`config.mk`:
```
export PLATFORM = ihp-sg13g2
export DESIGN_NAME = ssd_scan_multiplexer_flat
export DESIGN_NICKNAME = d
export VERILOG_FILES = /design/src/rtl/ssd_scan_multiplexer_if.sv /design/src/rtl/ssd_scan_multiplexer.sv /design/src/flat_wrapper.sv
export SDC_FILE = /design/constraint.sdc
export NUM_CORES = 1
export LEC_CHECK = 0
export BUFFER_PORTS_ARGS = -buffer_cell sg13g2_buf_2
export CORE_ASPECT_RATIO = 1.1
export CORE_MARGIN = 25
export CORE_UTILIZATION = 45
export DETAILED_ROUTE_END_ITERATION = 7
export GPL_TIMING_DRIVEN = 1
export PLACE_DENSITY = 0.68
export SYNTH_ARGS = -nofsm -noshare
export SYNTH_HDL_FRONTEND = slang
export SYNTH_SLANG_ARGS = --single-unit
```
`constraint.sdc`:
```
create_clock -name board_clk -period 3.6 [get_ports board_clk]
set_input_delay 0.54 -clock board_clk [delete_from_list [all_inputs] [get_ports board_clk]]
set_output_delay 0.54 -clock board_clk [all_outputs]
set_load 0.01 [all_outputs]
```
`src/rtl/ssd_scan_multiplexer_if.sv`:
```
// Bus between core logic and the seven-segment scan driver.
// load is a one-cycle strobe with no ready: the driver samples the four input vectors on every cycle load is high.
interface ssd_scan_multiplexer_if #(
    parameter int NUM_DIGITS = 8,
    parameter int PWM_BITS   = 4
);
    localparam int IDX_W = (NUM_DIGITS > 1) ? $clog2(NUM_DIGITS) : 1;

    logic                    load;
    logic [4*NUM_DIGITS-1:0] digits_in;
    logic [NUM_DIGITS-1:0]   dp_in;
    logic [NUM_DIGITS-1:0]   enable_in;
    logic [NUM_DIGITS-1:0]   blink_in;
    logic [PWM_BITS-1:0]     brightness;
    logic [NUM_DIGITS-1:0]   an_out;
    logic [6:0]              seg_out;
    logic                    dp_out;
    logic [IDX_W-1:0]        digit_idx;
    logic                    frame_sync;

    modport master (
        output load, digits_in, dp_in, enable_in, blink_in, brightness,
        input  an_out, seg_out, dp_out, digit_idx, frame_sync
    );

    modport slave (
        input  load, digits_in, dp_in, enable_in, blink_in, brightness,
        output an_out, seg_out, dp_out, digit_idx, frame_sync
    );
endinterface

```
`src/rtl/ssd_scan_multiplexer.sv`:
```
// Time-multiplexed seven-segment driver: per-digit enable/dp/blink, PWM brightness,
// anti-ghost blanking and a double-buffered load that only takes effect at frame boundaries.
module ssd_scan_multiplexer #(
    parameter int NUM_DIGITS   = 8,
    parameter int SCAN_BITS    = 18,
    parameter int PWM_BITS     = 4,
    parameter int BLINK_BITS   = 26,
    parameter int BLANK_CYCLES = 4
) (
    input logic                  board_clk,
    input logic                  Reset,
    ssd_scan_multiplexer_if.slave bus
);
    localparam int IDX_W = (NUM_DIGITS > 1) ? $clog2(NUM_DIGITS) : 1;
    localparam int LOW_W = SCAN_BITS - PWM_BITS;

    typedef struct packed {
        logic [4*NUM_DIGITS-1:0] digits;
        logic [NUM_DIGITS-1:0]   dp;
        logic [NUM_DIGITS-1:0]   en;
        logic [NUM_DIGITS-1:0]   bl;
    } disp_buf_t;

    logic [SCAN_BITS-1:0]  prescaler;
    logic [IDX_W-1:0]      idx;
    logic [BLINK_BITS-1:0] blink_cnt;
    disp_buf_t             staging, active, in_buf;
    logic                  pending;
    logic                  slot_end, frame_tick;

    logic [3:0]            cur_nib;
    logic                  cur_en, cur_bl, cur_dp, visible;
    logic [PWM_BITS-1:0]   pw;
    logic [LOW_W-1:0]      sub;
    logic [NUM_DIGITS-1:0] an_nxt, an_q;
    logic [6:0]            seg_q;
    logic                  dp_q, fs_q;

    function automatic logic [6:0] hex7(input logic [3:0] v);
        case (v)
            4'h0: hex7 = 7'b0000001;  4'h1: hex7 = 7'b1001111;
            4'h2: hex7 = 7'b0010010;  4'h3: hex7 = 7'b0000110;
            4'h4: hex7 = 7'b1001100;  4'h5: hex7 = 7'b0100100;
            4'h6: hex7 = 7'b0100000;  4'h7: hex7 = 7'b0001111;
            4'h8: hex7 = 7'b0000000;  4'h9: hex7 = 7'b0000100;
            4'hA: hex7 = 7'b0001000;  4'hB: hex7 = 7'b1100000;
            4'hC: hex7 = 7'b0110001;  4'hD: hex7 = 7'b1000010;
            4'hE: hex7 = 7'b0110000;  default: hex7 = 7'b0111000;
        endcase
    endfunction

    assign in_buf     = '{digits: bus.digits_in, dp: bus.dp_in, en: bus.enable_in, bl: bus.blink_in};
    assign slot_end   = &prescaler;
    assign frame_tick = slot_end && (idx == IDX_W'(NUM_DIGITS - 1));

    always_ff @(posedge board_clk or posedge Reset) begin
        if (Reset) begin
            prescaler <= '0;
            idx       <= '0;
            blink_cnt <= '0;
        end else begin
            prescaler <= prescaler + 1'b1;
            blink_cnt <= blink_cnt + 1'b1;
            if (slot_end)
                idx <= frame_tick ? '0 : idx + 1'b1;
        end
    end

    // A load landing on the boundary cycle bypasses staging so it is not delayed a whole frame.
    always_ff @(posedge board_clk or posedge Reset) begin
        if (Reset) begin
            staging <= '0;
            active  <= '0;
            pending <= 1'b0;
        end else if (bus.load) begin
            staging <= in_buf;
            if (frame_tick) begin
                active  <= in_buf;
                pending <= 1'b0;
            end else begin
                pending <= 1'b1;
            end
        end else if (frame_tick && pending) begin
            active  <= staging;
            pending <= 1'b0;
        end
    end

    always_comb begin
        cur_nib = '0;
        cur_en  = 1'b0;
        cur_bl  = 1'b0;
        cur_dp  = 1'b0;
        for (int i = 0; i < NUM_DIGITS; i++) begin
            if (idx == IDX_W'(i)) begin
                cur_nib = active.digits[4*i +: 4];
                cur_en  = active.en[i];
                cur_bl  = active.bl[i];
                cur_dp  = active.dp[i];
            end
        end
    end

    // Blank window covers only the first PWM step so it never eats into higher duty steps.
    assign pw      = prescaler[SCAN_BITS-1 -: PWM_BITS];
    assign sub     = prescaler[LOW_W-1:0];
    assign visible = cur_en && !(cur_bl && blink_cnt[BLINK_BITS-1])
                     && ((sub >= LOW_W'(BLANK_CYCLES)) || (pw != '0))
                     && (pw <= bus.brightness);

    always_comb begin
        an_nxt = '1;
        for (int i = 0; i < NUM_DIGITS; i++)
            an_nxt[i] = ~(visible && (idx == IDX_W'(i)));
    end

    always_ff @(posedge board_clk or posedge Reset) begin
        if (Reset) begin
            an_q  <= '1;
            seg_q <= 7'h7F;
            dp_q  <= 1'b1;
            fs_q  <= 1'b0;
        end else begin
            an_q  <= an_nxt;
            seg_q <= visible ? hex7(cur_nib) : 7'h7F;
            dp_q  <= visible ? ~cur_dp : 1'b1;
            fs_q  <= frame_tick;
        end
    end

    assign bus.an_out     = an_q;
    assign bus.seg_out    = seg_q;
    assign bus.dp_out     = dp_q;
    assign bus.frame_sync = fs_q;
    assign bus.digit_idx  = idx;
endmodule

```
`src/flat_wrapper.sv`:
```
// flat-port wrapper written by rule: the top's interface ports become plain ports
module ssd_scan_multiplexer_flat 
#(
    parameter int NUM_DIGITS   = 8,
    parameter int SCAN_BITS    = 18,
    parameter int PWM_BITS     = 4,
    parameter int BLINK_BITS   = 26,
    parameter int BLANK_CYCLES = 4
)
  (board_clk, Reset, bus_load, bus_digits_in, bus_dp_in, bus_enable_in, bus_blink_in, bus_brightness, bus_an_out, bus_seg_out, bus_dp_out, bus_digit_idx, bus_frame_sync);
  ssd_scan_multiplexer_if #(.NUM_DIGITS(NUM_DIGITS), .PWM_BITS(PWM_BITS)) bus_i ();
  input logic board_clk;
  input logic Reset;
  input wire logic [$bits(bus_i.load)-1:0] bus_load;
  input wire logic [$bits(bus_i.digits_in)-1:0] bus_digits_in;
  input wire logic [$bits(bus_i.dp_in)-1:0] bus_dp_in;
  input wire logic [$bits(bus_i.enable_in)-1:0] bus_enable_in;
  input wire logic [$bits(bus_i.blink_in)-1:0] bus_blink_in;
  input wire logic [$bits(bus_i.brightness)-1:0] bus_brightness;
  output wire logic [$bits(bus_i.an_out)-1:0] bus_an_out;
  output wire logic [$bits(bus_i.seg_out)-1:0] bus_seg_out;
  output wire logic [$bits(bus_i.dp_out)-1:0] bus_dp_out;
  output wire logic [$bits(bus_i.digit_idx)-1:0] bus_digit_idx;
  output wire logic [$bits(bus_i.frame_sync)-1:0] bus_frame_sync;
  assign bus_i.load = bus_load;
  assign bus_i.digits_in = bus_digits_in;
  assign bus_i.dp_in = bus_dp_in;
  assign bus_i.enable_in = bus_enable_in;
  assign bus_i.blink_in = bus_blink_in;
  assign bus_i.brightness = bus_brightness;
  assign bus_an_out = bus_i.an_out;
  assign bus_seg_out = bus_i.seg_out;
  assign bus_dp_out = bus_i.dp_out;
  assign bus_digit_idx = bus_i.digit_idx;
  assign bus_frame_sync = bus_i.frame_sync;
  ssd_scan_multiplexer #(.NUM_DIGITS(NUM_DIGITS), .SCAN_BITS(SCAN_BITS), .PWM_BITS(PWM_BITS), .BLINK_BITS(BLINK_BITS), .BLANK_CYCLES(BLANK_CYCLES)) u_core (.board_clk(board_clk), .Reset(Reset), .bus(bus_i));
endmodule
```
==> impl_metrics.json, run 1 <==
{
  "status": "complete, but fails checks",
  "violations": "max-fanout violations",
  "ant_nets": 0,
  "syn_nets": 629,
  "synthCells": 566,
  "finalHoldViolations": 0,
  "first_global_vias": 5141,
  "relSlewSlack_pct": 82.83,
  "htreeDepth": 5,
  "rsz0062_at_grt": "false",
  "crit_path_end_kind": "register",
  "clk_latency_ns": 0.38,
  "cp_cell_sequence": "and4_1 > nand4_1 > nor4_1 > nand2b_1 > buf_1 > buf_1 > buf_1 > mux2_1",
  "fp.dieArea_mm2": 0.05049,
  "core_region_area_mm2": 0.03013,
  "rows": 48,
  "ios": 83,
  "drv_cap": 0,
  "clockBufferDepth": 3,
  "power_uw": 4794,
  "tightest_slew_ns": 0.4306,
  "cp_top_family": "simple AND/OR/NAND/NOR gates",
  "crit_top_cell": "buf_1",
  "synth_area_mm2": 0.01373,
  "grt_usage_pct": 6.220,
  "placed_cell_area_mm2": 0.01461,
  "ys_seq_elements": 177,
  "start_util_pct": 45.56,
  "port_buffers": 82,
  "min_period_over_period_pct": 57.10,
  "numClockSinks": 177,
  "drive_gt1_share_pct": 18.02,
  "avgSynthCellArea_um2": 24.25,
  "tapCellCount": 0,
  "drt_iter0_markers": 182,
  "max_freq_mhz": 486.5,
  "arrival_ns": 2.31,
  "worstPathMaxFanout": 7,
  "layout_setup_ws_ns": 1.545,
  "ys_seq_area_share_pct": 63.17,
  "synth.most_common_cell": "dfrbpq_1",
  "ys_warn_count": 1,
  "final_nets": 788,
  "path_clk_slew_ns": 0.03,
  "cts_hold_buf": 0,
  "tritoncts": "built",
  "skew_ns": 0.01984,
  "crit_buf_inv": 3,
  "metal2_usage_pct": 16.23,
  "pre_cts_ws_ns": 1.481,
  "design_area_mm2": 0.01619,
  "max_stage_delay_ns": 0.34,
  "peakVddDrop_mv": 6.098,
  "power_leakage_uw": 0.9898,
  "diodes": 0,
  "syn2layout_area_growth_pct": 17.96,
  "numCtsBuffers": 49,
  "critPathKind": "register to register",
  "cts_root_buf": "buf_8",
  "synth_ff_type": "dfrbpq_1",
  "post-cts-setup-buffers": 0,
  "vias": 4716,
  "synthTopCellsByArea": "dfrbpq_1, mux2_1, xnor2_1",
  "grt_util_metal3_pct": 9.339,
  "dp_hpwl_mm": 17.63,
  "viasPerCell": 6.390,
  "drt-pass1-iter-count": 4,
  "drc": 0,
  "antenna_found_initial": 0,
  "yosys.cell_types.count": 28,
  "grt_overflow": 0,
  "synthTopCellsByCount": "dfrbpq_1, mux2_1, xnor2_1",
  "synth_top_area_cell": "dfrbpq_1",
  "finalSetupViolations": 0,
  "placed_cells": 674,
  "routedWlPerCell_um": 31.44,
  "gp_congestion": 0.5199,
  "die_h_um": 233.2,
  "final.setup.tns_ns": 0,
  "grt_pass1_wl_mm": 36.04,
  "grt_max_degree": 17,
  "stdcell_count": 738,
  "period_minus_slack_ns": 2.055,
  "wl_mm": 23.20,
  "grt.busiest_layer": "Metal2",
  "drv_fanout": 1,
  "finalMaxSlewViolations": 0,
  "hold_path_class": "register to register",
  "cp.required_ns": 3.85,
  "die_w_um": 216.5,
  "startpoint_type": "register",
  "metal4_usage_pct": 0.09546,
  "cts_resized": 0,
  "power.density_mw_per_mm2": 296.1,
  "synth_top_area_share_pct": 63.17,
  "critPathSlowestCell": "nand4_1"
}
==> final cells by class <==
cell class                 count  area [µm²]
fill                        1547       13940
clock inverter                15       81.65
sequential                   177        8671
multi-input combinational    324        4587
clock buffer                  49        1504
inverter                      31       170.6
timing repair buffer         142        1179
==> worst reg2reg max path, stage delays in order, from the launching register on <==
cell and delay, ns:
dfrbpq_1 0.22, and4_1 0.22, nand4_1 0.34, nor4_1 0.23
nand2b_1 0.19, buf_1 0.20, buf_1 0.19, buf_1 0.19
mux2_1 0.17
==> registers in the layout (all words and copies together), names as in the netlist <==
| register | count |
|---|---|
| u_core.bus.seg_out | 7 |
| u_core.prescaler | 18 |
| u_core.bus.frame_sync | 1 |
| u_core.blink_cnt | 26 |
| u_core.active | 56 |
| u_core.bus.digit_idx | 3 |
| u_core.pending | 1 |
| u_core.bus.dp_out | 1 |
| u_core.staging | 56 |
| u_core.bus.an_out | 8 |
==> logic make-up (layout without fill, tap and decap cells) <==
family          Yosys count  count (layout)  share of synthesized area (%)
flops                   177             177                          63.17
mux                     132             132                          18.46
simple gates            119             119                          7.877
buf+inv                  65             237                          3.423
xor+xnor                 46              46                          4.864
compound gates           27              27                          2.206
==> power breakdown <==
part	switching [µW]	total [µW]	internal [µW]
clock	623	1950	1330
sequential	10.2	2720	2710
combinational	63.8	124	60.1
==> stage by stage <==
stage	hold WS (ns)	util (%)
detailed placement	0.2730	48.48
floorplan	0.2561	-
CTS	0.2783	53.74
global route	0.2830	53.74
global placement	0.2673	48.48
finish	0.2765	53.74
==> per-layer routing <==
metal	vias to the layer above	wire, µm	part of all wire, %
Metal1	2448	-	-
Metal2	2188	12800	55
Metal3	78	9918	43
Metal4	2	479	2.1
Metal5	-	6	0.026
==> worst paths after layout <==
| path | from | cells past startpoint | to | slack, ns |
|---|---|---|---|---|
| hold / removal | u_core.blink_cnt[21] | 1 | u_core.blink_cnt[21] | 0.28 |
| setup / recovery | u_core.prescaler[0] | 8 | u_core.active[28] | 1.54 |
| max in group asynchronous | Reset | 6 | u_core.bus.seg_out[5] | 2.19 |
| hold reg to reg | u_core.blink_cnt[21] | 1 | u_core.blink_cnt[21] | 0.28 |
| setup reg to reg | u_core.prescaler[0] | 8 | u_core.active[28] | 1.54 |
| min in group asynchronous | Reset | 2 | u_core.blink_cnt[5] | 0.45 |
==> cell usage in the layout (no fill, tap or decap), types with 11 or more instances in the layout <==
cell type / synthesis / layout
buf_8: 1 / 33
inv_1: 31 / 45
buf_1: 18 / 60
xor2_1: 12 / 12
dfrbpq_1: 177 / 177
nand2_1: 21 / 21
nand3_1: 12 / 12
mux2_1: 125 / 125
buf_2: 13 / 82
nor3_1: 11 / 11
xnor2_1: 34 / 34
nor2_1: 20 / 20
buf_16: 0 / 16
nand4_1: 12 / 12
No activity file was read; power rests on OpenSTA's default activity.
==> inputs of run 2 (changes only) <==
==> constraint.sdc (replaced) <==
create_clock -name board_clk -period 1.65 [get_ports board_clk]
set_input_delay 0.2475 -clock board_clk [delete_from_list [all_inputs] [get_ports board_clk]]
set_output_delay 0.2475 -clock board_clk [all_outputs]
set_load 0.01 [all_outputs]
==> impl_metrics.json, run 2 (same netlist as run 1, synthesis figures left out) <==
{
  "antenna_found_initial": 0,
  "diodes": 0,
  "relSlewSlack_pct": 86.96,
  "worstPathMaxFanout": 8,
  "wl_metal4_um": 307,
  "n_fill_cell": 1534,
  "peakVddDrop_mv": 7.114,
  "cts_resized": 0,
  "top_layer": "Metal5",
  "routedWlPerCell_um": 30.56,
  "cts_hold_buf": 0,
  "fp.dieArea_mm2": 0.05049,
  "multi_input_area_mm2": 0.004609,
  "final_cell_mix": "dfrbpq_1, mux2_1, buf_2",
  "grt_usage_pct": 6.050,
  "startpoint_type": "register",
  "placed_cell_area_mm2": 0.01473,
  "numCtsBuffers": 49,
  "max_freq_mhz": 653.2,
  "finalHoldViolations": 0,
  "tapCellCount": 0,
  "final_nets": 797,
  "period_minus_slack_ns": 1.531,
  "tightest_slew_ns": 0.3270,
  "finalMaxSlewViolations": 0,
  "wl_mm": 22.83,
  "final.setup.tns_ns": 0,
  "gp_congestion": 0.5269,
  "grt_max_degree": 17,
  "finalSetupViolations": 0,
  "rows": 48,
  "path_clk_slew_ns": 0.03,
  "top_regs": "u_core.active x56, u_core.staging x56, u_core.blink_cnt x26",
  "htreeDepth": 5,
  "skew_ns": 0.01708,
  "die_h_um": 233.2,
  "clockBufferDepth": 3,
  "die_w_um": 216.5,
  "syn2layout_area_growth_pct": 19.13,
  "seq_area_mm2": 0.008673,
  "drt-pass1-iter-count": 4,
  "power_leakage_uw": 0.9852,
  "final_common_cell": "dfrbpq_1",
  "first_global_vias": 5101,
  "numClockSinks": 177,
  "ios": 83,
  "arrival_ns": 1.76,
  "status": "complete, but fails checks",
  "stdcell_count": 747,
  "drive_gt1_share_pct": 20.48,
  "start_util_pct": 45.56,
  "clk_latency_ns": 0.38,
  "route.metal3.wl_mm": 9.966,
  "crit_path_end_kind": "register",
  "min_period_over_period_pct": 92.78,
  "design_area_mm2": 0.01635,
  "whs_ns": 0.07777,
  "violations": "max-fanout violations",
  "grt_pass1_wl_mm": 35.36,
  "pre_cts_ws_ns": 0.08680,
  "rsz0062_at_grt": "false",
  "post-cts-setup-buffers": 0,
  "wl_metal2_mm": 12.54,
  "cts_root_buf": "buf_8",
  "grt_overflow": 0,
  "dp_hpwl_mm": 17.53,
  "tritoncts": "built",
  "port_buffers": 82,
  "critPathKind": "register to register",
  "power.density_mw_per_mm2": 639.8,
  "drv_cap": 0,
  "drv_fanout": 1,
  "drc": 0,
  "core_region_area_mm2": 0.03013,
  "viasPerCell": 6.335,
  "layout_setup_ws_ns": 0.1191,
  "drt_iter0_markers": 239,
  "hold_path_class": "primary input to register",
  "placed_cells": 683,
  "cp.required_ns": 1.87,
  "vias": 4732,
  "ant_nets": 0
}
==> run 2: worst paths after layout <==
path	start	slack (ns)	end	cells past startpoint
setup / recovery	u_core.bus.digit_idx[0]	0.12	u_core.bus.seg_out[6]	8
hold / removal	bus_dp_in[3]	0.08	u_core.staging[19]	2
setup reg to reg	u_core.bus.digit_idx[0]	0.12	u_core.bus.seg_out[6]	8
hold reg to reg	u_core.blink_cnt[18]	0.28	u_core.blink_cnt[18]	1
max in group asynchronous	Reset	0.98	u_core.active[44]	5
min in group asynchronous	Reset	0.20	u_core.blink_cnt[19]	3
==> run 2: per-layer routing <==
layer	vias to the layer above	track usage [%]
Metal1	2469	-
Metal2	2188	15.19
Metal3	73	9.594
Metal4	2	0.03471
Metal5	-	0
==> run 2: critical path, stage by stage (launching register included) <==
cell      delay, ns
dfrbpq_1       0.23
buf_2          0.14
inv_1          0.15
a221oi_1       0.11
o21ai_1        0.29
buf_1          0.21
xnor2_1        0.12
nor2_1         0.05
nor4_1         0.09
==> run 2: where the power goes <==
part	internal, µW	total [µW]	switching [µW]
logic	135	277	142
registers	5900	5920	22.3
clock network	2900	4260	1360
==> run 2: stage by stage <==
step | power, µW | utilization, %
after floorplan | 6124 | -
after global placement | 6240 | 48.87
after detailed placement | 6250 | 48.87
after CTS | 10510 | 54.13
after global routing | 10740 | 54.27
final | 10460 | 54.27
==> run 2: layout make-up <==
| cell class | count | area share [%] |
|---|---|---|
| timing repair buffer | 151 | 8.022 |
| sequential | 177 | 53.03 |
| multi-input combinational | 324 | 28.18 |
| clock buffer | 49 | 9.198 |
| clock inverter | 15 | 0.4993 |
| inverter | 31 | 1.065 |
==> inputs of run 3 (changes only) <==
--- a/config.mk
+++ b/config.mk
@@ -8,10 +8,10 @@
 export BUFFER_PORTS_ARGS = -buffer_cell sg13g2_buf_2
 export CORE_ASPECT_RATIO = 1.1
 export CORE_MARGIN = 25
-export CORE_UTILIZATION = 45
+export CORE_UTILIZATION = 35
 export DETAILED_ROUTE_END_ITERATION = 7
+export GPL_ROUTABILITY_DRIVEN = 0
 export GPL_TIMING_DRIVEN = 1
-export PLACE_DENSITY = 0.68
 export SYNTH_ARGS = -nofsm -noshare
 export SYNTH_HDL_FRONTEND = slang
 export SYNTH_SLANG_ARGS = --single-unit
==> impl_metrics.json, run 3 (same netlist as run 1, synthesis figures left out) <==
{
  "status": "complete, but fails checks",
  "violations": "max-fanout violations",
  "metal2_usage_pct": 13.45,
  "peakVddDrop_mv": 6.611,
  "finalSetupViolations": 0,
  "arrival_ns": 1.77,
  "pre_cts_ws_ns": 0.04515,
  "path_depth": 9,
  "final_common_cell": "dfrbpq_1",
  "drv_cap": 0,
  "min_period_over_period_pct": 92.95,
  "critPathKind": "register to register",
  "crit_path_end_kind": "register",
  "design_area_mm2": 0.01645,
  "crit_top_cell": "o21ai_1",
  "final_nets": 811,
  "finalMaxSlewViolations": 0,
  "metal4_usage_pct": 0,
  "tapCellCount": 0,
  "drt_iter0_markers": 203,
  "first_global_vias": 5206,
  "fp.dieArea_mm2": 0.06155,
  "relSlewSlack_pct": 90.29,
  "dp_hpwl_mm": 18.42,
  "die_h_um": 257.7,
  "max_freq_mhz": 652.0,
  "rows": 54,
  "critPathSlowestCell": "dfrbpq_1",
  "numClockSinks": 177,
  "routedWlPerCell_um": 31.31,
  "tritoncts": "built",
  "placed_cells": 691,
  "cp_cell_sequence": "buf_2 > mux2_1 > nand3_1 > o21ai_1 > o21ai_1 > nand4_1 > buf_4 > buf_1 > a221oi_1",
  "die_w_um": 238.8,
  "tightest_slew_ns": 0.2436,
  "stdcell_count": 761,
  "grt_pass1_wl_mm": 36.32,
  "hold_path_class": "primary input to register",
  "drive_gt1_share_pct": 20.24,
  "grt_overflow": 0,
  "skew_ns": 0.02156,
  "antenna_found_initial": 0,
  "finalHoldViolations": 0,
  "htreeDepth": 5,
  "placed_cell_area_mm2": 0.01476,
  "wl_mm": 23.83,
  "numCtsBuffers": 49,
  "viasPerCell": 6.306,
  "clk_latency_ns": 0.39,
  "drv_fanout": 1,
  "cp.required_ns": 1.88,
  "r2r_cells": 9,
  "cp_top_family": "buffers and inverters",
  "final_cell_mix": "dfrbpq_1, mux2_1, buf_2",
  "drt-pass1-iter-count": 4,
  "final.setup.tns_ns": 0,
  "cts_hold_buf": 0,
  "path_clk_slew_ns": 0.03,
  "clockBufferDepth": 3,
  "whs_ns": 0.07476,
  "diodes": 0,
  "power.density_mw_per_mm2": 635.8,
  "vias": 4799,
  "drc": 0,
  "syn2layout_area_growth_pct": 19.85,
  "port_buffers": 82,
  "worstPathMaxFanout": 8,
  "ant_nets": 0,
  "power_leakage_uw": 1.490,
  "rsz0062_at_grt": "true",
  "layout_setup_ws_ns": 0.1163,
  "grt_usage_pct": 5.135,
  "max_stage_delay_ns": 0.26,
  "cts_root_buf": "buf_8",
  "core_region_area_mm2": 0.03841,
  "grt_util_metal3_pct": 7.737,
  "grt.busiest_layer": "Metal2",
  "crit_buf_inv": 3,
  "start_util_pct": 35.74,
  "top_regs": "u_core.active x56, u_core.staging x56, u_core.blink_cnt x26",
  "startpoint_type": "register",
  "grt_max_degree": 17,
  "ios": 83,
  "period_minus_slack_ns": 1.534,
  "min_delay_path_depth": 2
}
-- run 3: worst reg2reg max path, delay by kind of cell, from the launching register on --
family          cells  stage delay [ns]
compound gates      3             0.29
buf+inv             3             0.45
flops               1             0.26
mux                 1             0.19
simple gates        2             0.20
-- run 3: where the power goes --
group / internal, µW / switching [µW]
sequential: 5900 / 21.9
clock: 2900 / 1350
combinational: 134 / 143
-- run 3: metal layers --
metal   up-vias  wire length (µm)  share of wire [%]
Metal1     2500                 -                  -
Metal2     2238             13440                 56
Metal3       61             10100                 42
Metal4        0               285                1.2
Metal5        -                 0                  0
-- run 3: layout make-up --
class | count | area, µm²
clock buffers | 49 | 1504
fillers | 2207 | 21950
inverters | 31 | 176.0
flip-flops and latches | 177 | 8671
repair buffers | 165 | 1399
multi-input cells | 324 | 4621
clock inverters | 15 | 81.65
-- run 3: stage by stage --
| stage | power (µW) | utilization, % |
|---|---|---|
| floorplan | 6124 | - |
| global placement | 6244 | 38.43 |
| detailed placement | 6251 | 38.43 |
| CTS | 10510 | 42.55 |
| global route | 10730 | 42.84 |
| finish | 10460 | 42.84 |
-- run 3: final timing paths --
path / start / endpoint / slack [ns]
min reg2reg: u_core.blink_cnt[18] / u_core.blink_cnt[18] / 0.28
max: u_core.bus.digit_idx[1] / u_core.bus.seg_out[1] / 0.12
min in group asynchronous: Reset / u_core.active[14] / 0.25
min: bus_dp_in[1] / u_core.staging[17] / 0.07
max reg2reg: u_core.bus.digit_idx[1] / u_core.bus.seg_out[1] / 0.12
max in group asynchronous: Reset / u_core.staging[49] / 1.01
-- run 3: repair_timing --
| action | 4_1_cts | 5_1_grt |
|---|---|---|
| gates resized for setup | 0 | 12 |
| endpoints found under the setup margin | 0 | 47 |
| setup buffers | 0 | 6 |
